This design was run with modified .lib files in place of the original ASAP7 PDK's. Gate delays, capacitances and power were changed (see the excerpt below), so these are not the results of the original ASAP7. The PDK's .lef, .gds and wire RC files are unchanged.

--- src/rtl/count_pkg.sv ---
// +----------------------------------------------------------------------------+
// | count_pkg : shared types and constants for the BCD count input controller. |
// | Revision  : 1.0                                                            |
// +----------------------------------------------------------------------------+
`default_nettype none

package count_pkg;

   typedef enum logic [1:0] {
      IDLE       = 2'd0,
      HOLD       = 2'd1,
      REPEAT     = 2'd2,
      CLEAR_WAIT = 2'd3
   } state_t;

   typedef logic [3:0] bcd_t;

   localparam logic DIR_UP = 1'b1;
   localparam logic DIR_DN = 1'b0;

   function automatic int max_int(input int a, input int b);
      return (a > b) ? a : b;
   endfunction

endpackage

`default_nettype wire

--- src/rtl/count_input_ctrl_if.sv ---
// +----------------------------------------------------------------------------+
// | count_input_ctrl_if : button inputs, BCD digits and pulses of the counter. |
// | Revision            : 1.0                                                  |
// +----------------------------------------------------------------------------+
`default_nettype none

interface count_input_ctrl_if;

   logic              btn_up;
   logic              btn_dn;
   count_pkg::bcd_t   digit0;
   count_pkg::bcd_t   digit1;
   count_pkg::bcd_t   digit2;
   count_pkg::bcd_t   digit3;
   logic              step_pulse;
   logic              wrap_pulse;

   modport master (
      output btn_up, btn_dn,
      input  digit0, digit1, digit2, digit3, step_pulse, wrap_pulse
   );

   modport slave (
      input  btn_up, btn_dn,
      output digit0, digit1, digit2, digit3, step_pulse, wrap_pulse
   );

endinterface

`default_nettype wire

--- src/rtl/bcd_updown4.sv ---
// +----------------------------------------------------------------------------+
// | bcd_updown4 : 4-digit BCD up/down register with clear and wrap flag.       |
// | Revision    : 1.0                                                          |
// +----------------------------------------------------------------------------+
`default_nettype none

module bcd_updown4
   import count_pkg::*;
(
   input  wire logic clk,
   input  wire logic rst_n,
   input  wire logic step_en,
   input  wire logic dir,
   input  wire logic clear,
   output bcd_t      digit0,
   output bcd_t      digit1,
   output bcd_t      digit2,
   output bcd_t      digit3,
   output logic      wrap
);

   bcd_t digits_q [4];
   bcd_t digits_d [4];
   logic carry;
   logic wrap_q;

   // Carry (up) or borrow (down) ripples from the units digit upward;
   // a carry left over past the thousands digit is a 9999<->0000 wrap.
   always_comb begin
      carry = 1'b1;
      for (int i = 0; i < 4; i++) begin
         digits_d[i] = digits_q[i];
         if (carry) begin
            if (dir == DIR_UP) begin
               if (digits_q[i] == 4'd9) begin
                  digits_d[i] = 4'd0;
               end else begin
                  digits_d[i] = digits_q[i] + 4'd1;
                  carry       = 1'b0;
               end
            end else begin
               if (digits_q[i] == 4'd0) begin
                  digits_d[i] = 4'd9;
               end else begin
                  digits_d[i] = digits_q[i] - 4'd1;
                  carry       = 1'b0;
               end
            end
         end
      end
   end

   always_ff @(posedge clk or negedge rst_n) begin
      if (!rst_n) begin
         digits_q <= '{default: 4'd0};
         wrap_q   <= 1'b0;
      end else if (clear) begin
         digits_q <= '{default: 4'd0};
         wrap_q   <= 1'b0;
      end else if (step_en) begin
         digits_q <= digits_d;
         wrap_q   <= carry;
      end else begin
         wrap_q   <= 1'b0;
      end
   end

   assign digit0 = digits_q[0];
   assign digit1 = digits_q[1];
   assign digit2 = digits_q[2];
   assign digit3 = digits_q[3];
   assign wrap   = wrap_q;

endmodule

`default_nettype wire

--- src/rtl/count_input_ctrl.sv ---
// +----------------------------------------------------------------------------+
// | count_input_ctrl : push-button step / auto-repeat / chord-clear sequencer. |
// | Revision         : 1.0                                                     |
// +----------------------------------------------------------------------------+
`default_nettype none

module count_input_ctrl
   import count_pkg::*;
#(
   parameter int HOLD_CYCLES   = 25_000_000,
   parameter int REPEAT_CYCLES = 5_000_000
) (
   input  wire logic         clk,
   input  wire logic         rst_n,
   count_input_ctrl_if.slave bus
);

   localparam int TIMER_W_RAW = $clog2(max_int(HOLD_CYCLES, REPEAT_CYCLES));
   localparam int TIMER_W     = (TIMER_W_RAW < 1) ? 1 : TIMER_W_RAW;
   localparam logic [TIMER_W-1:0] HOLD_TC   = TIMER_W'(HOLD_CYCLES - 1);
   localparam logic [TIMER_W-1:0] REPEAT_TC = TIMER_W'(REPEAT_CYCLES - 1);

   state_t               state_q, state_d;
   logic                 dir_q, dir_d;
   logic [TIMER_W-1:0]   timer_q, timer_d;
   logic                 up_q, dn_q;
   logic                 step_pulse_q;

   logic rise_up, rise_dn, chord, dir_btn;
   logic step_en, step_dir, clear;

   assign rise_up = bus.btn_up & ~up_q;
   assign rise_dn = bus.btn_dn & ~dn_q;
   assign chord   = bus.btn_up & bus.btn_dn;
   assign dir_btn = (dir_q == DIR_UP) ? bus.btn_up : bus.btn_dn;

   always_comb begin
      state_d  = state_q;
      dir_d    = dir_q;
      timer_d  = timer_q;
      step_en  = 1'b0;
      step_dir = dir_q;
      clear    = 1'b0;
      if (chord) begin
         clear   = 1'b1;
         timer_d = '0;
         state_d = CLEAR_WAIT;
      end else begin
         case (state_q)
            IDLE: begin
               if (rise_up || rise_dn) begin
                  step_en  = 1'b1;
                  step_dir = rise_up ? DIR_UP : DIR_DN;
                  dir_d    = step_dir;
                  timer_d  = '0;
                  state_d  = HOLD;
               end
            end
            HOLD, REPEAT: begin
               // Release wins over a coincident terminal count.
               if (!dir_btn) begin
                  timer_d = '0;
                  state_d = IDLE;
               end else if (timer_q == ((state_q == HOLD) ? HOLD_TC : REPEAT_TC)) begin
                  step_en = 1'b1;
                  timer_d = '0;
                  state_d = REPEAT;
               end else begin
                  timer_d = timer_q + 1'b1;
               end
            end
            CLEAR_WAIT: begin
               if (!bus.btn_up && !bus.btn_dn) begin
                  state_d = IDLE;
               end
            end
            default: state_d = IDLE;
         endcase
      end
   end

   // Previous samples reset high so a button held through reset needs a fresh press.
   always_ff @(posedge clk or negedge rst_n) begin
      if (!rst_n) begin
         state_q      <= IDLE;
         dir_q        <= DIR_UP;
         timer_q      <= '0;
         up_q         <= 1'b1;
         dn_q         <= 1'b1;
         step_pulse_q <= 1'b0;
      end else begin
         state_q      <= state_d;
         dir_q        <= dir_d;
         timer_q      <= timer_d;
         up_q         <= bus.btn_up;
         dn_q         <= bus.btn_dn;
         step_pulse_q <= step_en | clear;
      end
   end

   bcd_updown4 u_bcd (
      .clk     (clk),
      .rst_n   (rst_n),
      .step_en (step_en),
      .dir     (step_dir),
      .clear   (clear),
      .digit0  (bus.digit0),
      .digit1  (bus.digit1),
      .digit2  (bus.digit2),
      .digit3  (bus.digit3),
      .wrap    (bus.wrap_pulse)
   );

   assign bus.step_pulse = step_pulse_q;

endmodule

`default_nettype wire

--- src/flat_wrapper.sv ---
// flat-port wrapper written by rule: the top's interface ports become plain ports
module count_input_ctrl_flat import count_pkg::*;
#(
   parameter int HOLD_CYCLES   = 25_000_000,
   parameter int REPEAT_CYCLES = 5_000_000
)
  (clk, rst_n, bus_btn_up, bus_btn_dn, bus_digit0, bus_digit1, bus_digit2, bus_digit3, bus_step_pulse, bus_wrap_pulse);
  count_input_ctrl_if bus_i ();
  input  wire logic clk;
  input  wire logic rst_n;
  input wire logic [$bits(bus_i.btn_up)-1:0] bus_btn_up;
  input wire logic [$bits(bus_i.btn_dn)-1:0] bus_btn_dn;
  output wire logic [$bits(bus_i.digit0)-1:0] bus_digit0;
  output wire logic [$bits(bus_i.digit1)-1:0] bus_digit1;
  output wire logic [$bits(bus_i.digit2)-1:0] bus_digit2;
  output wire logic [$bits(bus_i.digit3)-1:0] bus_digit3;
  output wire logic [$bits(bus_i.step_pulse)-1:0] bus_step_pulse;
  output wire logic [$bits(bus_i.wrap_pulse)-1:0] bus_wrap_pulse;
  assign bus_i.btn_up = bus_btn_up;
  assign bus_i.btn_dn = bus_btn_dn;
  assign bus_digit0 = bus_i.digit0;
  assign bus_digit1 = bus_i.digit1;
  assign bus_digit2 = bus_i.digit2;
  assign bus_digit3 = bus_i.digit3;
  assign bus_step_pulse = bus_i.step_pulse;
  assign bus_wrap_pulse = bus_i.wrap_pulse;
  count_input_ctrl #(.HOLD_CYCLES(HOLD_CYCLES), .REPEAT_CYCLES(REPEAT_CYCLES)) u_core (.clk(clk), .rst_n(rst_n), .bus(bus_i));
endmodule
--- config.mk ---
export PLATFORM = asap7
export DESIGN_NAME = count_input_ctrl_flat
export DESIGN_NICKNAME = d
export VERILOG_FILES = /design/src/rtl/count_pkg.sv /design/src/rtl/count_input_ctrl_if.sv /design/src/rtl/bcd_updown4.sv /design/src/rtl/count_input_ctrl.sv /design/src/flat_wrapper.sv
export SDC_FILE = /design/constraint.sdc
export NUM_CORES = 1
export LEC_CHECK = 0
export BUFFER_PORTS_ARGS = -buffer_cell BUFx2_ASAP7_75t_R
export CORE_MARGIN = 1.2
export CORE_UTILIZATION = 49
export CORNER = TC
export DETAILED_ROUTE_END_ITERATION = 16
export PLACE_DENSITY = 0.81
export SLEW_MARGIN = 10
export SYNTH_ARGS = -nofsm -noshare
export SYNTH_HDL_FRONTEND = slang
export SYNTH_SLANG_ARGS = --single-unit
export TC_NLDM_LIB_FILES = /design/modified/asap7sc7p5t_AO_RVT_TT_nldm_211120.lib /design/modified/asap7sc7p5t_INVBUF_RVT_TT_nldm_220122.lib /design/modified/asap7sc7p5t_OA_RVT_TT_nldm_211120.lib /design/modified/asap7sc7p5t_SIMPLE_RVT_TT_nldm_211120.lib /design/modified/asap7sc7p5t_SEQ_RVT_TT_nldm_220123.lib
--- constraint.sdc ---
# times in ps, capacitances in fF
create_clock -name clk -period 390 [get_ports clk]
set_clock_uncertainty 20 [all_clocks]
set_input_delay 58.5 -clock clk [delete_from_list [all_inputs] [get_ports clk]]
set_output_delay 58.5 -clock clk [all_outputs]
set_load 0.5 [all_outputs]
--- asap7_excerpts/config.mk ---
# Some lines of asap7/config.mk
# The design's config.mk overrides what is set with ?=.
export DONT_USE_CELLS          = *x1p*_ASAP7* *xp*_ASAP7*
export DONT_USE_CELLS          += SDF* ICG*
export IO_PLACER_H             ?= M4
export IO_PLACER_V             ?= M5
export PLACE_DENSITY ?= 0.60
export MIN_ROUTING_LAYER       ?= M2
export MIN_CLK_ROUTING_LAYER   ?= M4
export MAX_ROUTING_LAYER       ?= M7
--- asap7_excerpts/tech.lef ---
# Some lines of asap7/lef/asap7_tech_1x_201209.lef
LAYER M1
  TYPE ROUTING ;
  DIRECTION VERTICAL ;
  PITCH 0.036 ;
  WIDTH 0.018 ;
END M1
LAYER M2
  TYPE ROUTING ;
  DIRECTION HORIZONTAL ;
  WIDTH 0.018 ;
  PITCH 0.045 0.036 ;
END M2
LAYER M3
  TYPE ROUTING ;
  DIRECTION VERTICAL ;
  PITCH 0.036 ;
  WIDTH 0.018 ;
END M3
LAYER M4
  TYPE ROUTING ;
  DIRECTION HORIZONTAL ;
  PITCH 0.048 ;
  WIDTH 0.024 ;
END M4
LAYER M5
  TYPE ROUTING ;
  DIRECTION VERTICAL ;
  PITCH 0.048 ;
  WIDTH 0.024 ;
END M5
LAYER M6
  TYPE ROUTING ;
  DIRECTION HORIZONTAL ;
  PITCH 0.064 ;
  WIDTH 0.032 ;
END M6
LAYER M7
  TYPE ROUTING ;
  DIRECTION VERTICAL ;
  PITCH 0.064 ;
  WIDTH 0.032 ;
  TYPE ROUTING ;
  DIRECTION VERTICAL ;
END M7
# Some lines of asap7/lef/asap7sc7p5t_28_R_1x_220121a.lef
SITE asap7sc7p5t
  CLASS CORE ;
  SIZE 0.054 BY 0.270 ;
END asap7sc7p5t
--- asap7_excerpts/setRC.tcl ---
# Some lines of asap7/setRC.tcl
# kohm/um and fF/um, for estimates until the routed wires are extracted.
set_layer_rc -layer M2 -resistance 4.62311E-02 -capacitance 1.84542E-01
set_layer_rc -layer M3 -resistance 3.63251E-02 -capacitance 1.53955E-01
set_layer_rc -layer M4 -resistance 2.03083E-02 -capacitance 1.89434E-01
set_layer_rc -layer M5 -resistance 1.93005E-02 -capacitance 1.71593E-01
set_layer_rc -layer M6 -resistance 1.18619E-02 -capacitance 1.76146E-01
set_layer_rc -layer M7 -resistance 1.25311E-02 -capacitance 1.47030E-01
set_wire_rc -signal -resistance 3.23151E-02 -capacitance 1.73323E-01
set_wire_rc -clock -resistance 5.13971E-02 -capacitance 1.44549E-01
--- asap7_excerpts/modified/cells.lib ---
/* Modified .lib (not the original ASAP7 values) */
/* Excerpt of the modified library that the flow read. It holds, for a selection of cell families,
   the type with the most total area after synthesis of the first run. Some cells of the worst setup
   path after layout of the first run are included. Some of that path's arcs have their delay table,
   with only the index points near the path's slews and loads. Where several tables fit an arc's
   edges, the slowest sets its delay; tables that set no delay on this path are left out. The other
   tables are samples, cut to their first index points. Units and nominal conditions, the same in
   each file, are given once. Everything else is left out. */
/* /design/modified/asap7sc7p5t_AO_RVT_TT_nldm_211120.lib (modified) */
library (asap7sc7p5t_AO_RVT_TT_nldm_211120) {
  delay_model : table_lookup;
  capacitive_load_unit (1,ff);
  leakage_power_unit : "1pW";
  time_unit : "1ps";
  voltage_unit : "1V";
  nom_voltage : 0.7;
  lu_table_template (delay_template_7x7_x1) {
    variable_1 : input_net_transition;
    variable_2 : total_output_net_capacitance;
  }
  cell (AO21x1_ASAP7_75t_R) {
    area : 0.08748;
    leakage_power () {
      value : 325.172;
    }
    pin (Y) {
      direction : output;
      function : "(A1 * A2) + (B)";
      timing () {
        related_pin : "A1";
        timing_sense : positive_unate;
        timing_type : combinational;
        cell_rise (delay_template_7x7_x1) {
          index_1 ("5, 10");
          index_2 ("0.72, 1.44, 2.88");
          values ( \
            "11.9482, 14.2934, 18.5547", \
            "12.7422, 15.0862, 19.3436" \
          );
        }
      }
    }
    pin (A1) {
      direction : input;
      capacitance : 0.483742;
    }
    pin (A2) {
      direction : input;
      capacitance : 0.495917;
    }
    pin (B) {
      direction : input;
      capacitance : 0.496541;
    }
  }
}
/* /design/modified/asap7sc7p5t_INVBUF_RVT_TT_nldm_220122.lib (modified) */
library (asap7sc7p5t_INVBUF_RVT_TT_nldm_211120) {
  lu_table_template (delay_template_7x7_x1) {
    variable_1 : input_net_transition;
    variable_2 : total_output_net_capacitance;
  }
  power_lut_template (power_template_7x7_x1) {
    variable_1 : input_transition_time;
    variable_2 : total_output_net_capacitance;
  }
  cell (BUFx2_ASAP7_75t_R) {
    area : 0.0729;
    leakage_power () {
      value : 234.653;
    }
    pin (Y) {
      direction : output;
      function : "A";
      timing () {
        related_pin : "A";
        timing_sense : positive_unate;
        timing_type : combinational;
        cell_rise (delay_template_7x7_x1) {
          index_1 ("5, 10, 20");
          index_2 ("1.44, 2.88");
          values ( \
            "11.4832, 13.7314", \
            "12.6886, 14.8896", \
            "14.8792, 17.0951" \
          );
        }
      }
      internal_power () {
        related_pin : "A";
        rise_power (power_template_7x7_x1) {
          index_1 ("5, 10");
          index_2 ("1.44, 2.88");
          values ( \
            "0.269379, 0.282261", \
            "0.263729, 0.275542" \
          );
        }
      }
    }
    pin (A) {
      direction : input;
      capacitance : 0.432766;
    }
  }
  cell (INVx1_ASAP7_75t_R) {
    area : 0.04374;
    leakage_power () {
      value : 134.548;
    }
    pin (Y) {
      direction : output;
      function : "!A";
      timing () {
        related_pin : "A";
        timing_sense : negative_unate;
        timing_type : combinational;
        cell_rise (delay_template_7x7_x1) {
          index_1 ("5, 10");
          index_2 ("0.72, 1.44");
          values ( \
            "7.04529, 10.0381", \
            "8.87335, 11.8482" \
          );
        }
      }
    }
    pin (A) {
      direction : input;
      capacitance : 0.551736;
    }
  }
}
/* /design/modified/asap7sc7p5t_OA_RVT_TT_nldm_211120.lib (modified) */
library (asap7sc7p5t_OA_RVT_TT_nldm_211120) {
  lu_table_template (delay_template_7x7_x1) {
    variable_1 : input_net_transition;
    variable_2 : total_output_net_capacitance;
  }
  cell (OAI21x1_ASAP7_75t_R) {
    area : 0.11664;
    leakage_power () {
      value : 393.639;
    }
    pin (Y) {
      direction : output;
      function : "(!A1 * !A2) + (!B)";
      timing () {
        related_pin : "A1";
        timing_sense : negative_unate;
        timing_type : combinational;
        cell_rise (delay_template_7x7_x1) {
          index_1 ("5, 10, 20");
          index_2 ("0.72, 1.44");
          values ( \
            "7.85202, 10.0179", \
            "9.00494, 11.1925", \
            "11.3964, 13.6975" \
          );
        }
      }
    }
    pin (A1) {
      direction : input;
      capacitance : 1.19027;
    }
    pin (A2) {
      direction : input;
      capacitance : 1.01917;
    }
    pin (B) {
      direction : input;
      capacitance : 1.33824;
    }
  }
}
/* /design/modified/asap7sc7p5t_SIMPLE_RVT_TT_nldm_211120.lib (modified) */
library (asap7sc7p5t_SIMPLE_RVT_TT_nldm_211120) {
  lu_table_template (delay_template_7x7_x1) {
    variable_1 : input_net_transition;
    variable_2 : total_output_net_capacitance;
  }
  power_lut_template (power_template_7x7_x1) {
    variable_1 : input_transition_time;
    variable_2 : total_output_net_capacitance;
  }
  cell (AND2x4_ASAP7_75t_R) {
    area : 0.1458;
    pin (Y) {
      direction : output;
      function : "(A * B)";
      timing () {
        related_pin : "B";
        timing_sense : positive_unate;
        timing_type : combinational;
        cell_rise (delay_template_7x7_x1) {
          index_1 ("10, 20, 40");
          index_2 ("2.88, 5.76, 11.52");
          values ( \
            "23.4075, 27.5606, 34.847", \
            "27.1174, 31.2599, 38.5452", \
            "32.7962, 37.0424, 44.4445" \
          );
        }
      }
    }
    pin (A) {
      direction : input;
      capacitance : 0.7978;
    }
    pin (B) {
      direction : input;
      capacitance : 0.769405;
    }
  }
  cell (AND3x1_ASAP7_75t_R) {
    area : 0.08748;
    leakage_power () {
      value : 168.269;
    }
    pin (Y) {
      direction : output;
      function : "(A * B * C)";
      internal_power () {
        related_pin : "C";
        rise_power (power_template_7x7_x1) {
          index_1 ("5, 10, 20");
          index_2 ("0.72, 1.44, 2.88");
          values ( \
            "0.175954, 0.18363, 0.191879", \
            "0.170168, 0.177492, 0.185791", \
            "0.161638, 0.168283, 0.172405" \
          );
        }
      }
    }
    pin (A) {
      direction : input;
      capacitance : 0.460009;
    }
    pin (B) {
      direction : input;
      capacitance : 0.431352;
    }
    pin (C) {
      direction : input;
      capacitance : 0.430786;
    }
  }
  cell (NAND2x1_ASAP7_75t_R) {
    area : 0.08748;
    leakage_power () {
      value : 220.79;
    }
    pin (Y) {
      direction : output;
      function : "(!A) + (!B)";
      timing () {
        related_pin : "A";
        timing_sense : negative_unate;
        timing_type : combinational;
        cell_rise (delay_template_7x7_x1) {
          index_1 ("5, 10, 20");
          index_2 ("0.72, 1.44");
          values ( \
            "6.95266, 8.93867", \
            "8.10197, 10.1532", \
            "10.553, 12.5655" \
          );
        }
      }
    }
    pin (A) {
      direction : input;
      capacitance : 0.762441;
    }
    pin (B) {
      direction : input;
      capacitance : 0.762555;
    }
  }
  cell (NOR2x1_ASAP7_75t_R) {
    area : 0.08748;
    leakage_power () {
      value : 195.309;
    }
    pin (Y) {
      direction : output;
      function : "(!A * !B)";
      timing () {
        related_pin : "A";
        timing_sense : negative_unate;
        timing_type : combinational;
        cell_rise (delay_template_7x7_x1) {
          index_1 ("5, 10, 20");
          index_2 ("0.72, 1.44, 2.88");
          values ( \
            "6.64724, 8.65669, 12.6153", \
            "7.72415, 9.74946, 13.7287", \
            "9.43397, 11.6876, 15.6882" \
          );
        }
      }
    }
    pin (A) {
      direction : input;
      capacitance : 0.821115;
    }
    pin (B) {
      direction : input;
      capacitance : 0.834088;
    }
  }
  cell (OR3x1_ASAP7_75t_R) {
    area : 0.08748;
    pin (Y) {
      direction : output;
      function : "(A) + (B) + (C)";
      timing () {
        related_pin : "C";
        timing_sense : positive_unate;
        timing_type : combinational;
        cell_fall (delay_template_7x7_x1) {
          index_1 ("40, 80, 160");
          index_2 ("1.44, 2.88");
          values ( \
            "38.0928, 43.9998", \
            "43.4732, 49.5852", \
            "51.4699, 57.9196" \
          );
        }
      }
    }
    pin (A) {
      direction : input;
      capacitance : 0.627;
    }
    pin (B) {
      direction : input;
      capacitance : 0.586246;
    }
    pin (C) {
      direction : input;
      capacitance : 0.586549;
    }
  }
  cell (OR4x1_ASAP7_75t_R) {
    area : 0.10206;
    leakage_power () {
      value : 239.833;
    }
    pin (Y) {
      direction : output;
      function : "(A) + (B) + (C) + (D)";
    }
    pin (A) {
      direction : input;
      capacitance : 0.631946;
    }
    pin (B) {
      direction : input;
      capacitance : 0.584966;
    }
    pin (C) {
      direction : input;
      capacitance : 0.580644;
    }
    pin (D) {
      direction : input;
      capacitance : 0.601266;
    }
  }
  cell (OR5x1_ASAP7_75t_R) {
    area : 0.11664;
    pin (Y) {
      direction : output;
      function : "(A) + (B) + (C) + (D) + (E)";
      timing () {
        related_pin : "D";
        timing_sense : positive_unate;
        timing_type : combinational;
        cell_fall (delay_template_7x7_x1) {
          index_1 ("10, 20, 40");
          index_2 ("0.72, 1.44, 2.88");
          values ( \
            "45.3676, 49.8659, 57.0473", \
            "47.3683, 51.8489, 59.055", \
            "50.8821, 55.3757, 62.5607" \
          );
        }
      }
    }
    pin (A) {
      direction : input;
      capacitance : 0.547661;
    }
    pin (B) {
      direction : input;
      capacitance : 0.497847;
    }
    pin (C) {
      direction : input;
      capacitance : 0.496086;
    }
    pin (D) {
      direction : input;
      capacitance : 0.496754;
    }
    pin (E) {
      direction : input;
      capacitance : 0.536301;
    }
  }
  cell (TIEHIx1_ASAP7_75t_R) {
    area : 0.04374;
    leakage_power () {
      value : 1.17496;
    }
    pin (H) {
      direction : output;
      function : "1";
    }
  }
  cell (XOR2x2_ASAP7_75t_R) {
    area : 0.16038;
    leakage_power () {
      value : 418.766;
    }
    pin (Y) {
      direction : output;
      function : "(A * !B) + (!A * B)";
      timing () {
        related_pin : "B";
        timing_sense : negative_unate;
        timing_type : combinational;
        when : "A";
        cell_rise (delay_template_7x7_x1) {
          index_1 ("10, 20, 40");
          index_2 ("1.44, 2.88");
          values ( \
            "38.0451, 42.2527", \
            "41.8907, 46.0977", \
            "48.4134, 52.6935" \
          );
        }
      }
    }
    pin (A) {
      direction : input;
      capacitance : 0.727461;
    }
    pin (B) {
      direction : input;
      capacitance : 0.767904;
    }
  }
}
/* /design/modified/asap7sc7p5t_SEQ_RVT_TT_nldm_220123.lib (modified) */
library (asap7sc7p5t_SEQ_RVT_TT_nldm_220123) {
  lu_table_template (delay_template_7x7) {
    variable_1 : input_net_transition;
    variable_2 : total_output_net_capacitance;
  }
  power_lut_template (passive_power_template_7x1) {
    variable_1 : input_transition_time;
  }
  cell (DFFASRHQNx1_ASAP7_75t_R) {
    area : 0.37908;
    leakage_power () {
      value : 392.435;
    }
    pin (QN) {
      direction : output;
      function : "IQN";
      timing () {
        related_pin : "CLK";
        timing_sense : non_unate;
        timing_type : rising_edge;
        cell_fall (delay_template_7x7) {
          index_1 ("10, 20, 40");
          index_2 ("1.44, 2.88");
          values ( \
            "67.0408, 77.2188", \
            "70.8029, 80.9829", \
            "77.1477, 87.3308" \
          );
        }
      }
    }
    pin (CLK) {
      direction : input;
      capacitance : 0.398093;
      internal_power () {
        when : "(!D * !RESETN * !SETN * !QN)";
        rise_power (passive_power_template_7x1) {
          index_1 ("5, 10, 20");
          values ( \
            "0.518007, 0.51237, 0.502902" \
          );
        }
      }
    }
    pin (D) {
      direction : input;
      capacitance : 0.483044;
    }
    pin (RESETN) {
      direction : input;
      capacitance : 0.636219;
    }
    pin (SETN) {
      direction : input;
      capacitance : 0.928327;
    }
    ff (IQN,IQNN) {
      clear : "!SETN";
      clocked_on : "CLK";
      next_state : "!D";
      preset : "!RESETN";
    }
  }
}
Results with the modified .lib:
==> Yosys cells after proc, flatten, opt, wreduce, memory -nomap -nowiden <==
Index checks and enable logic that the tools add are counted.
{ "op_classes": {"eq_ne": 11, "reduce_logical": 20, "addsub": 9, "n_mux": 57, "bitwise_logic": 6} }
{ "op_table": {"columns": ["op", "count"], "rows": [
  ["$mux 25", 5],
  ["$mux 4", 15],
  ["$pmux 25 s2", 1],
  ["$mux 16", 2],
  ["$mux 1", 27],
  ["$add 25x1->25 const B", 1],
  ["$eq 25x25->1", 1],
  ["$add 4x1->4 const B", 4],
  ["$eq 4x4->1 const B", 4],
  ["$logic_not 4->1", 4],
  ["$sub 4x1->4 const B", 4],
  ["$mux 2", 5],
  ["$reduce_and 2->1", 4],
  ["$reduce_bool 2->1", 4],
  ["$ne 3x1->1 const B", 2],
  ["$pmux 2 s3", 1],
  ["$eq 2x2->1 const B", 2],
  ["$ne 4x3->1 const B", 1],
  ["$and 1x1->1", 3],
  ["$reduce_and 3->1", 1],
  ["$reduce_bool 3->1", 1],
  ["$eq 2x1->1 const B", 1],
  ["$logic_not 1->1", 2],
  ["$logic_not 2->1", 1],
  ["6 further kinds", 7]
]} }
{ "totals": {"register_bits": 48, "in_bits": 4, "out_inout_bits": 18} }

==> Longest topological paths before layout <==
Gate-level depths: netlist of the first run.
{ "logic_depth": {"depth_word": 12, "mapped_depth": 11, "ltp_nobuf": 8} }

==> Cells and area by module <==
Synthesis of the first run repeated with hierarchy kept, for this count alone.
{ "hier_totals": {"hier_cells": 409, "area_unflattened_um2": 54.558} }
{ "modules_own_cells": {"columns": ["module", "seq_area_each_um2", "cells_per_inst", "instances", "area_per_inst_um2"], "rows": [
  ["count_input_ctrl", 11.751, 225, 1, 30.822],
  ["bcd_updown4", 6.444, 184, 1, 23.736]
]} }

==> Worst setup path before layout of the first run <==
Ideal clock, no wire load.
{ "synth_path": {"path_type": "register -> register", "start": "reg u_core.timer_q[8]", "end": "reg u_core.timer_q[23]", "path_buffers": 1, "required_time_ps": 349.1, "synth_period_minus_slack_ps": 382.8, "t_arrival_ps": 341.9, "slack_ps": 7.2, "stages_incl_launch_ff": 8, "path_cell_list": "DFFASRHQNx1 -> OR3x1 -> OR4x1 -> OR5x1 -> BUFx3 -> OR5x1 -> XOR2x2 -> AND2x4"} }
{ "synth_via": {"elab_chain_len": 5, "word_cells_on_any_way": 6, "classes_between": "1 x add/sub; 1 x eq/ne; 4 x mux"} }
{ "synth_lines": {"columns": ["item", "line_no", "text"], "rows": [
  ["from (decl)", "count_input_ctrl.sv:25", "logic [TIMER_W-1:0] timer_q, timer_d;"],
  ["from (signal assigned)", "count_input_ctrl.sv:94", "timer_q <= timer_d;"],
  ["$add 25x1->25 / $eq 25x25->1 (equally long branches)", "count_input_ctrl.sv:69, count_input_ctrl.sv:64", null],
  ["$mux 25 *", "count_input_ctrl.sv:64", "end else if (timer_q == ((state_q == HOLD) ? HOLD_TC : REPEAT_TC)) begin"],
  ["$mux 25 *", "count_input_ctrl.sv:61", "if (!dir_btn) begin"],
  ["$pmux 25 s2 *", "count_input_ctrl.sv:49", "case (state_q)"],
  ["$mux 25 *", "count_input_ctrl.sv:44", "if (chord) begin"]
]} }
Every way passes the cells marked *; elsewhere a longest branch is shown, timed or not.
A chain may end at the register's enable or synchronous reset.

==> Worst setup path in the final report of the first run <==
{ "layout_path": {"start": "reg u_core.timer_q[10]", "end": "reg u_core.timer_q[23]"} }
The elaborated chain is that of the path after synthesis.

==> Cells and area after synthesis of the first run, for the excerpt's cell types <==
{ "synth_cell_usage": {"columns": ["cell_type", "count", "total_area_um2"], "rows": [
  ["DFFASRHQNx1", 48, 18.196],
  ["AND3x1", 27, 2.362],
  ["BUFx2", 32, 2.333],
  ["XOR2x2", 14, 2.245],
  ["OAI21x1", 18, 2.100],
  ["AO21x1", 23, 2.012],
  ["NAND2x1", 22, 1.925],
  ["INVx1", 32, 1.400],
  ["OR4x1", 13, 1.327],
  ["OR3x1", 15, 1.312],
  ["NOR2x1", 11, 0.962],
  ["OR5x1", 5, 0.583],
  ["AND2x4", 1, 0.146],
  ["TIEHIx1", 1, 0.044],
  ["other types (16)", 109, 12.072],
  ["all cells", 371, 49.018]
]} }

==> Cell delays on the worst setup path of the routed design of the first run <==
With extracted wires. A load is pins plus wire; the timer also models wire resistance, so a delay can differ from the table's value at that load.
{ "layout_launch": {"path_type": "register -> register", "launch_clock_arrival_ps": 34.4} }
{ "layout_arcs": {"columns": ["cell_type", "arc", "edge_in_out", "wire_delay_in_ps", "input_transition_ps", "fanout", "output_load_fF", "arc_delay_ps", "out_arrival_ps"], "rows": [
  ["DFFASRHQNx1", "CLK -> QN", "rise -> fall", 0.0, 25.9, 4, 2.47, 79.9, 114.3],
  ["OR3x1", "C -> Y", "fall -> fall", 0.2, 40.0, 2, 2.13, 40.8, 155.3],
  ["OR4x1", "D -> Y", "fall -> fall", 0.1, 22.0, 2, 1.21, 42.2, 197.7],
  ["OR5x1", "D -> Y", "fall -> fall", 0.1, 18.2, 2, 1.30, 50.6, 248.3],
  ["OR5x1", "D -> Y", "fall -> fall", 0.1, 20.3, 4, 2.80, 58.7, 307.0],
  ["XOR2x2", "B -> Y", "fall -> rise", 0.1, 31.6, 1, 0.85, 43.9, 351.1],
  ["AND2x4", "B -> Y", "rise -> rise", 0.1, 11.8, 1, 0.54, 20.7, 371.9]
]} }
{ "layout_capture": {"t_arrival_ps": 371.9, "required_time_ps": 390.0, "slack_ps": 18.0} }

Results with the modified .lib:
==> results of run 1 <==
sequential cells by signal, indices dropped and copies added (netlist names):
name,count
u_core.dir_q,1
u_core.u_bcd.digit2,4
u_core.dn_q,1
u_core.u_bcd.wrap,1
u_core.u_bcd.digit3,4
u_core.u_bcd.digit0,4
u_core.timer_q,25
u_core.bus.step_pulse,1
u_core.up_q,1
u_core.u_bcd.digit1,4
u_core.state_q,2
worst max path at each step:
stage | start | end | slack, ps | cells after the start
after CTS | u_core.timer_q[10] | u_core.timer_q[23] | 19 | 6
after detailed placement | u_core.timer_q[10] | u_core.timer_q[23] | 22 | 6
after global routing | u_core.timer_q[10] | u_core.timer_q[23] | 8 | 6
after global placement | u_core.timer_q[10] | u_core.timer_q[23] | 25 | 6
final | u_core.timer_q[10] | u_core.timer_q[23] | 18 | 6
after floorplan | u_core.timer_q[8] | u_core.timer_q[23] | 7 | 7
logic make-up (layout without fill, tap and decap cells):
| family | count (synthesis) | in the layout | share of synthesized area |
|---|---|---|---|
| buffers and inverters | 68 | 86 | 0.08269 |
| XOR/XNOR | 21 | 21 | 0.06871 |
| flip-flops | 48 | 48 | 0.3712 |
| other | 1 | 48 | 0.0008923 |
| AND/OR/NAND/NOR | 146 | 146 | 0.2796 |
| AO/OA/AOI/OAI | 87 | 87 | 0.1969 |
power groups by stage:
stage	clock network [W]	registers, W	logic, W
6_report	0.0000658	0.000225	0.000275
5_1_grt	0.0000711	0.000226	0.000286
4_1_cts	0.0000666	0.000225	0.000274
3_5_place_dp	0	0.000231	0.000274
3_3_place_gp	0	0.000231	0.000271
2_1_floorplan	0	0.000224	0.000249
cells in the mapped netlist:
cell | instances | share of area
INVx1_ASAP7_75t_R | 32 | 0.029
XOR2x2_ASAP7_75t_R | 14 | 0.046
AND3x1_ASAP7_75t_R | 27 | 0.048
OAI22x1_ASAP7_75t_R | 3 | 0.0089
DFFASRHQNx1_ASAP7_75t_R | 48 | 0.37
AOI21x1_ASAP7_75t_R | 9 | 0.021
XNOR2x2_ASAP7_75t_R | 7 | 0.023
NOR2x1_ASAP7_75t_R | 11 | 0.020
AND5x1_ASAP7_75t_R | 2 | 0.0048
AND2x4_ASAP7_75t_R | 1 | 0.0030
AO221x1_ASAP7_75t_R | 5 | 0.015
INVx2_ASAP7_75t_R | 1 | 0.0012
OA211x2_ASAP7_75t_R | 8 | 0.019
OR2x2_ASAP7_75t_R | 5 | 0.0089
AO32x1_ASAP7_75t_R | 1 | 0.0024
NOR3x1_ASAP7_75t_R | 2 | 0.0065
TIEHIx1_ASAP7_75t_R | 1 | 0.00089
OR3x1_ASAP7_75t_R | 15 | 0.027
OR5x1_ASAP7_75t_R | 5 | 0.012
AOI221x1_ASAP7_75t_R | 2 | 0.0083
OAI21x1_ASAP7_75t_R | 18 | 0.043
NAND2x1_ASAP7_75t_R | 22 | 0.039
AO21x1_ASAP7_75t_R | 23 | 0.041
AND4x1_ASAP7_75t_R | 23 | 0.048
AND2x2_ASAP7_75t_R | 20 | 0.036
BUFx2_ASAP7_75t_R | 32 | 0.048
OR4x1_ASAP7_75t_R | 13 | 0.027
AO22x1_ASAP7_75t_R | 1 | 0.0027
BUFx3_ASAP7_75t_R | 3 | 0.0054
OA21x2_ASAP7_75t_R | 17 | 0.035
layout make-up:
| cell class | instances | area (µm²) |
|---|---|---|
| Sequential cell | 48 | 18.20 |
| Multi-Input combinational cell | 254 | 26.73 |
| Fill cell | 517 | 41.79 |
| Clock inverter | 1 | 0.05832 |
| Timing Repair Buffer | 46 | 3.718 |
| Tap cell | 72 | 2.100 |
| Clock buffer | 6 | 0.4374 |
| Tie cell | 48 | 2.100 |
| Inverter | 33 | 1.458 |
per-stage QoR:
| step | utilization | instances | total power [W] | cell area (µm²) | setup slack [ps] |
|---|---|---|---|---|---|
| after CTS | 0.5673 | 508 | 0.0005657 | 54.79 | 19.32 |
| final | 0.5673 | 508 | 0.0005658 | 54.79 | 18.04 |
| after detailed placement | 0.5622 | 501 | 0.0005047 | 54.30 | 22.02 |
| after floorplan | - | 418 | 0.0004731 | 51.07 | 7.196 |
| after global placement | 0.5622 | 501 | 0.0005014 | 54.30 | 25.48 |
| after global routing | 0.5673 | 508 | 0.0005827 | 54.79 | 8.453 |
critical path, stage by stage (launching register included):
cell	delay [ps]
DFFASRHQNx1_ASAP7_75t_R	80
OR3x1_ASAP7_75t_R	41
OR4x1_ASAP7_75t_R	42
OR5x1_ASAP7_75t_R	51
OR5x1_ASAP7_75t_R	59
XOR2x2_ASAP7_75t_R	44
AND2x4_ASAP7_75t_R	21
cells in the final DEF (no fill, tap or decap), drive strengths merged, types with 2 or more instances in the layout:
| cell | Yosys | layout |
|---|---|---|
| TIEHI | 1 | 48 |
| AND5 | 2 | 2 |
| OR5 | 5 | 5 |
| OAI21 | 18 | 18 |
| OAI22 | 3 | 3 |
| NOR2 | 11 | 11 |
| AOI221 | 2 | 2 |
| AOI21 | 9 | 9 |
| OA211 | 8 | 8 |
| BUF | 35 | 52 |
| OR2 | 5 | 5 |
| XNOR2 | 7 | 7 |
| NOR3 | 2 | 2 |
| AND4 | 23 | 23 |
| AND3 | 27 | 27 |
| DFFASRHQN | 48 | 48 |
| OR3 | 15 | 15 |
| AO21 | 23 | 23 |
| AO221 | 5 | 5 |
| OA21 | 17 | 17 |
| AND2 | 21 | 21 |
| OR4 | 13 | 13 |
| XOR2 | 14 | 14 |
| INV | 33 | 34 |
| NAND2 | 22 | 22 |
metal layers:
layer / GRT usage / vias to the layer above
M1: - / 1376
M2: 0.1638 / 1952
M3: 0.1640 / 206
M4: 0.01415 / 18
M5: 0.01081 / 0
M6: 0 / 0
M7: 0 / -
==> impl_results.md, run 1 <==
* Die height at 12.40 µm
* Final count of negative-setup-slack endpoints at 0
* Sequential share of power at 0.398
* Final Hold Fails at 0
* Number of synthesis warnings at 1
* Post-CTS Hold Buffers at 0
* Number of port buffers at 21
* Class of the tightest hold or removal check: in2reg
* Dpl hpwl at 671.4 µm
* Post-route antenna net violation count at 0
* Final RePlAce weighted congestion at 0.5731
* Reported net switching power at 0.0001671 W
* Ratio of cells with drive above 1 in the final layout at 0.2890
* Largest net degree at the start of global routing at 49
* Reg-to-reg startpoint: u_core.timer_q[10]
* Root buffer cell: BUFx2_ASAP7_75t_R
* TritonCTS clock tree: built
* Cell count after synthesis at 371
* Nature of the critical path endpoint: flop
* Reg-to-reg critical path endpoint: u_core.timer_q[23]
* Number of cells on the worst hold path at 1
* Netlist area before placement at 49.02 µm²
* DRC violations left at 0
* CP required at 390 ps
* Origin of the worst min-delay path: bus_btn_dn
* Clock power share at 0.116
* Power Dens Cells at 10330 mW/mm²
* Maximum resistive drop on vdd at 3.075 mV
* Int Pwr at 0.0003987 W
* First-pass GRT wire length at 1525 µm
* Wire length on M4 at 71 µm
* Seq/Total Area, Yosys at 0.3712
* Die Span X at 12.40 µm
* Routed length on M3 at 474 µm
* Count of boundary I/O pins at 22
* Startpoint Class: flop
* GR Overflow Total at 0
* Total wirelength of the detailed-routed design at 884 µm
* Reg2reg path depth at 6
* Combinational cell fraction of total power at 0.486
* Register bit count reported by yosys at 48
* Setup repair after global routing missed its margin: false
* Avg Vias per Cell at 6.992
* Wire length per cell at 1.740 µm
* Endpoint with the worst hold slack: u_core.dn_q
* Total CTS buffers at 5
* Effective utilization at floorplan at 0.5075
* Sw Ratio at 0.2952
* Maximum level of the CTS H-tree at 2
* Slew headroom at 0.5665
* Critical Setup Path Class: reg2reg
* Worst slew pin tran at 138.7 ps
* Leakage power summed over all cells at 90.75 nW
* Final max-slew violation count at 0
* Number of gates resized after CTS at 0
* Final #Nets at 440
* Drt initial violations at 88
* Period Utilization, post-route at 0.9538
* Worst Path Arrival at 372 ps
* Number of global-route vias before repair at 3422
* Routed length on M2 at 325 µm
* Outcome: completed
* Number of different library cells in the post-synthesis netlist at 30
* Register-to-register setup slack at 18 ps
* First-pass iteration count of the detailed router at 4
* Deepest clock path buffer count at 2
* Upper clock frequency limit at 2.688 GHz
* Global routing usage summed across all routing layers at 0.07313
* Area added between synthesis and finish at 11.78%
* Highest metal layer with signal wires: M5
* # clock sinks at 48
* Number of max-cap violations at 0
* Final-layout worst hold slack at 3.785 ps
* Vias post-DR at 3552
* Antenna Cells at 0
* Row Count at 36
* Worst-path maximum fanout at 4
* Post CTS Setup Buffer Count at 0
* Clock period minus final worst setup slack at 372.0 ps
* Clock-pin transition on the worst setup and hold timing paths at 26 ps
* Setup_tns at 0 ps
* Die Footprint at 153.8 µm²
* Average footprint of a synthesized cell at 0.1321 µm²
* Clock insertion delay at the later pin of the skew report at 35 ps
* Placeable Area at 96.58 µm²
No activity file was read; power rests on OpenSTA's default activity.
==> run 2, diff against run 1 <==
- GPL_TIMING_DRIVEN: default -> 1
- clock period: 390 -> 340 ps (I/O delays scaled with it)
Results with the modified .lib:
==> run 2 against run 1 <==
Effect of this change: die area unchanged; register-to-register slack got worse by 15 ps; clock power is 32% higher; largest cell class unchanged; combinational power grew 24%; first-iteration DRC count is 10% lower; routed wire length increased by 6.1%; fmax rose by 10%; hold slack gained 0.58 ps; via count rose by 6.3%; global-route usage up 0.38 points; non-clock buffer count increased by 37; sequential share of layout area fell by 2.0 points.
==> impl_results.md, run 2 (synthesized netlist as in run 1, its figures left out) <==
* Routed length on M2 at 315 µm (-3.1%)
* Leakage power summed over all cells at 103.1 nW (+14%)
* Area added between synthesis and finish at 18.83%
* Most common library cell in the layout ignoring fill and taps: BUFx3_ASAP7_75t_R
* Final count of negative-setup-slack endpoints at 0 (unchanged)
* DRC violations left at 0 (unchanged)
* Maximum resistive drop on vdd at 3.420 mV (+11%)
* First-pass GRT wire length at 1573 µm (+3.1%)
* Clock period minus final worst setup slack at 337.2 ps (-34.77 ps)
* CP required at 337 ps (-53 ps)
* Global routing usage summed across all routing layers at 0.07692 (+0.003793)
* Critical Setup Path Class: reg2reg
* Number of global-route vias before repair at 3566 (+4.2%)
* Worst Path Arrival at 334 ps (-38 ps)
* Combined buffer and inverter count along the critical path at 0 (unchanged)
* Commonest cells after routing, fill and taps aside: BUFx3_ASAP7_75t_R, DFFASRHQNx1_ASAP7_75t_R, TIEHIx1_ASAP7_75t_R
* Dpl hpwl at 719.5 µm (+7.2%)
* Routed length on M3 at 532 µm (+12%)
* Deepest clock path buffer count at 2 (unchanged)
* Placeable Area at 96.58 µm² (unchanged)
* Final core utilization at 0.6031 (+0.03578)
* Number of fillers in the final layout at 523 (+1.2%)
* Post-route standard cell area excluding fillers at 58.25 µm² (+6.3%)
* Nature of the critical path endpoint: flop
* Maximum level of the CTS H-tree at 2 (unchanged)
* Outcome: completed
* Drt initial violations at 79 (-10%)
* Final Hold Fails at 0 (unchanged)
* Upper clock frequency limit at 2.966 GHz (+10%)
* # clock sinks at 48 (unchanged)
* Slew headroom at 0.7983 (+0.2317)
* GR Overflow Total at 0 (unchanged)
* Number of max-cap violations at 0 (unchanged)
* Worst slew pin tran at 64.56 ps (-74.15 ps)
* TritonCTS clock tree: built
* Clock insertion delay at the later pin of the skew report at 35 ps (about the same)
* Ratio of cells with drive above 1 in the final layout at 0.3446 (+0.05562)
* Class of the tightest hold or removal check: in2reg
* FF+latch area at 18.20 µm² (unchanged)
* Die Footprint at 153.8 µm² (unchanged)
* Peak per-stage delay on the critical path at 72 ps (-8 ps)
* First-pass iteration count of the detailed router at 4 (unchanged)
* Setup repair after global routing missed its margin: true
* Final RePlAce weighted congestion at 0.5529 (-3.5%)
* Largest register by flop count: u_core.timer_q
* Period Utilization, post-route at 0.9918 (+0.03800)
* Total CTS buffers at 5 (unchanged)
* Avg Vias per Cell at 6.927 (-0.94%)
* Power Dens Cells at 11690 mW/mm² (+13%)
* Top delay family on crit path: simple AND/OR/NAND/NOR gates
* Flip-flop count of the largest register, all copies and words added at 25 (unchanged)
* Vias post-DR at 3775 (+6.3%)
* Area of placed instances at 56.86 µm² (+4.7%)
* Total wirelength of the detailed-routed design at 938 µm (+6.1%)
* Antenna Cells at 0 (unchanged)
* Count of boundary I/O pins at 22 (unchanged)
* Root buffer cell: BUFx2_ASAP7_75t_R
* Die height at 12.40 µm (unchanged)
* Post-route antenna net violation count at 0 (unchanged)
* Effective utilization at floorplan at 0.5075 (unchanged)
* Die Span X at 12.40 µm (unchanged)
* Startpoint Class: flop
* Critical path depth at 6 (unchanged)
* Largest net degree at the start of global routing at 33 (-33%)
* Most common cell on crit path: OR5x1_ASAP7_75t_R
* Final max-slew violation count at 0 (unchanged)
* Reg2reg path depth at 6 (unchanged)
* Wire length on M4 at 78 µm (+9.9%)
* Wire length per cell at 1.721 µm (-1.1%)
* Worst path slowest cell: DFFASRHQNx1_ASAP7_75t_R
* Number of port buffers at 21 (unchanged)
* Number of cells on the worst hold path at 2 (+1)
* Critical path, cell by cell: OR3x1 > OR4x1 > OR5x1 > OR5x1 > XOR2x2 > AND2x4
* Worst-path maximum fanout at 2 (-2)
* Area taken by multi-input logic gates at 26.78 µm² (+0.22%)
* Final #Nets at 477 (+8.4%)
* Clock-pin transition on the worst setup and hold timing paths at 24 ps (-2 ps)
* Row Count at 36 (unchanged)
-- run 2: final timing paths --
path                                         from                     end  slack [ps]
setup / recovery               u_core.timer_q[10]      u_core.timer_q[23]           3
hold / removal                         bus_btn_up             u_core.up_q           4
setup reg to reg               u_core.timer_q[10]      u_core.timer_q[23]           3
hold reg to reg            u_core.u_bcd.digit0[2]  u_core.u_bcd.digit0[2]          44
max in group asynchronous                   rst_n       u_core.timer_q[8]         242
min in group asynchronous                   rst_n            u_core.dir_q           9
-- run 2: what timing repair did --
item	in CTS	in global routing
hold buffers	4	0
hold endpoints to repair	16	0
endpoints found under the setup margin	0	9
setup buffers	0	5
gates resized for setup	0	1
-- run 2: layer usage --
| metal | share of wire | up-vias | GRT usage |
|---|---|---|---|
| M1 | - | 1450 | - |
| M2 | 0.34 | 2094 | 0.1606 |
| M3 | 0.57 | 212 | 0.1805 |
| M4 | 0.083 | 19 | 0.01572 |
| M5 | 0.013 | 0 | 0.01297 |
| M6 | 0 | 0 | 0 |
| M7 | 0 | - | 0 |
-- run 2: final cells by class --
type | instances | area share
tie cells | 48 | 0.03605
multi-input cells | 254 | 0.4598
inverters | 33 | 0.02503
flip-flops and latches | 48 | 0.3124
repair buffers | 83 | 0.1204
clock buffers | 7 | 0.01026
well taps | 72 | 0.03605
-- run 2: power breakdown --
group	total (W)	leakage [nW]	internal (W)	switching, W
registers	0.000253	9.56	0.000243	0.0000103
logic	0.000341	92.4	0.000202	0.000139
clock network	0.0000866	1.06	0.0000404	0.0000462
total	0.000681	103	0.000486	0.000195
-- run 2: stage by stage --
step	power (W)	hold slack (ps)	setup TNS, ps	cells	setup slack (ps)
final	0.0006809	4.362	0	545	2.804
after global routing	0.0006982	1.983	-5.222	545	-2.753
after floorplan	0.0005426	1.132	-37.80	418	-23.36
after CTS	0.0006780	4.311	0	540	0.5915
after detailed placement	0.0005958	29.78	0	529	7.110
after global placement	0.0005915	28.69	0	529	9.303
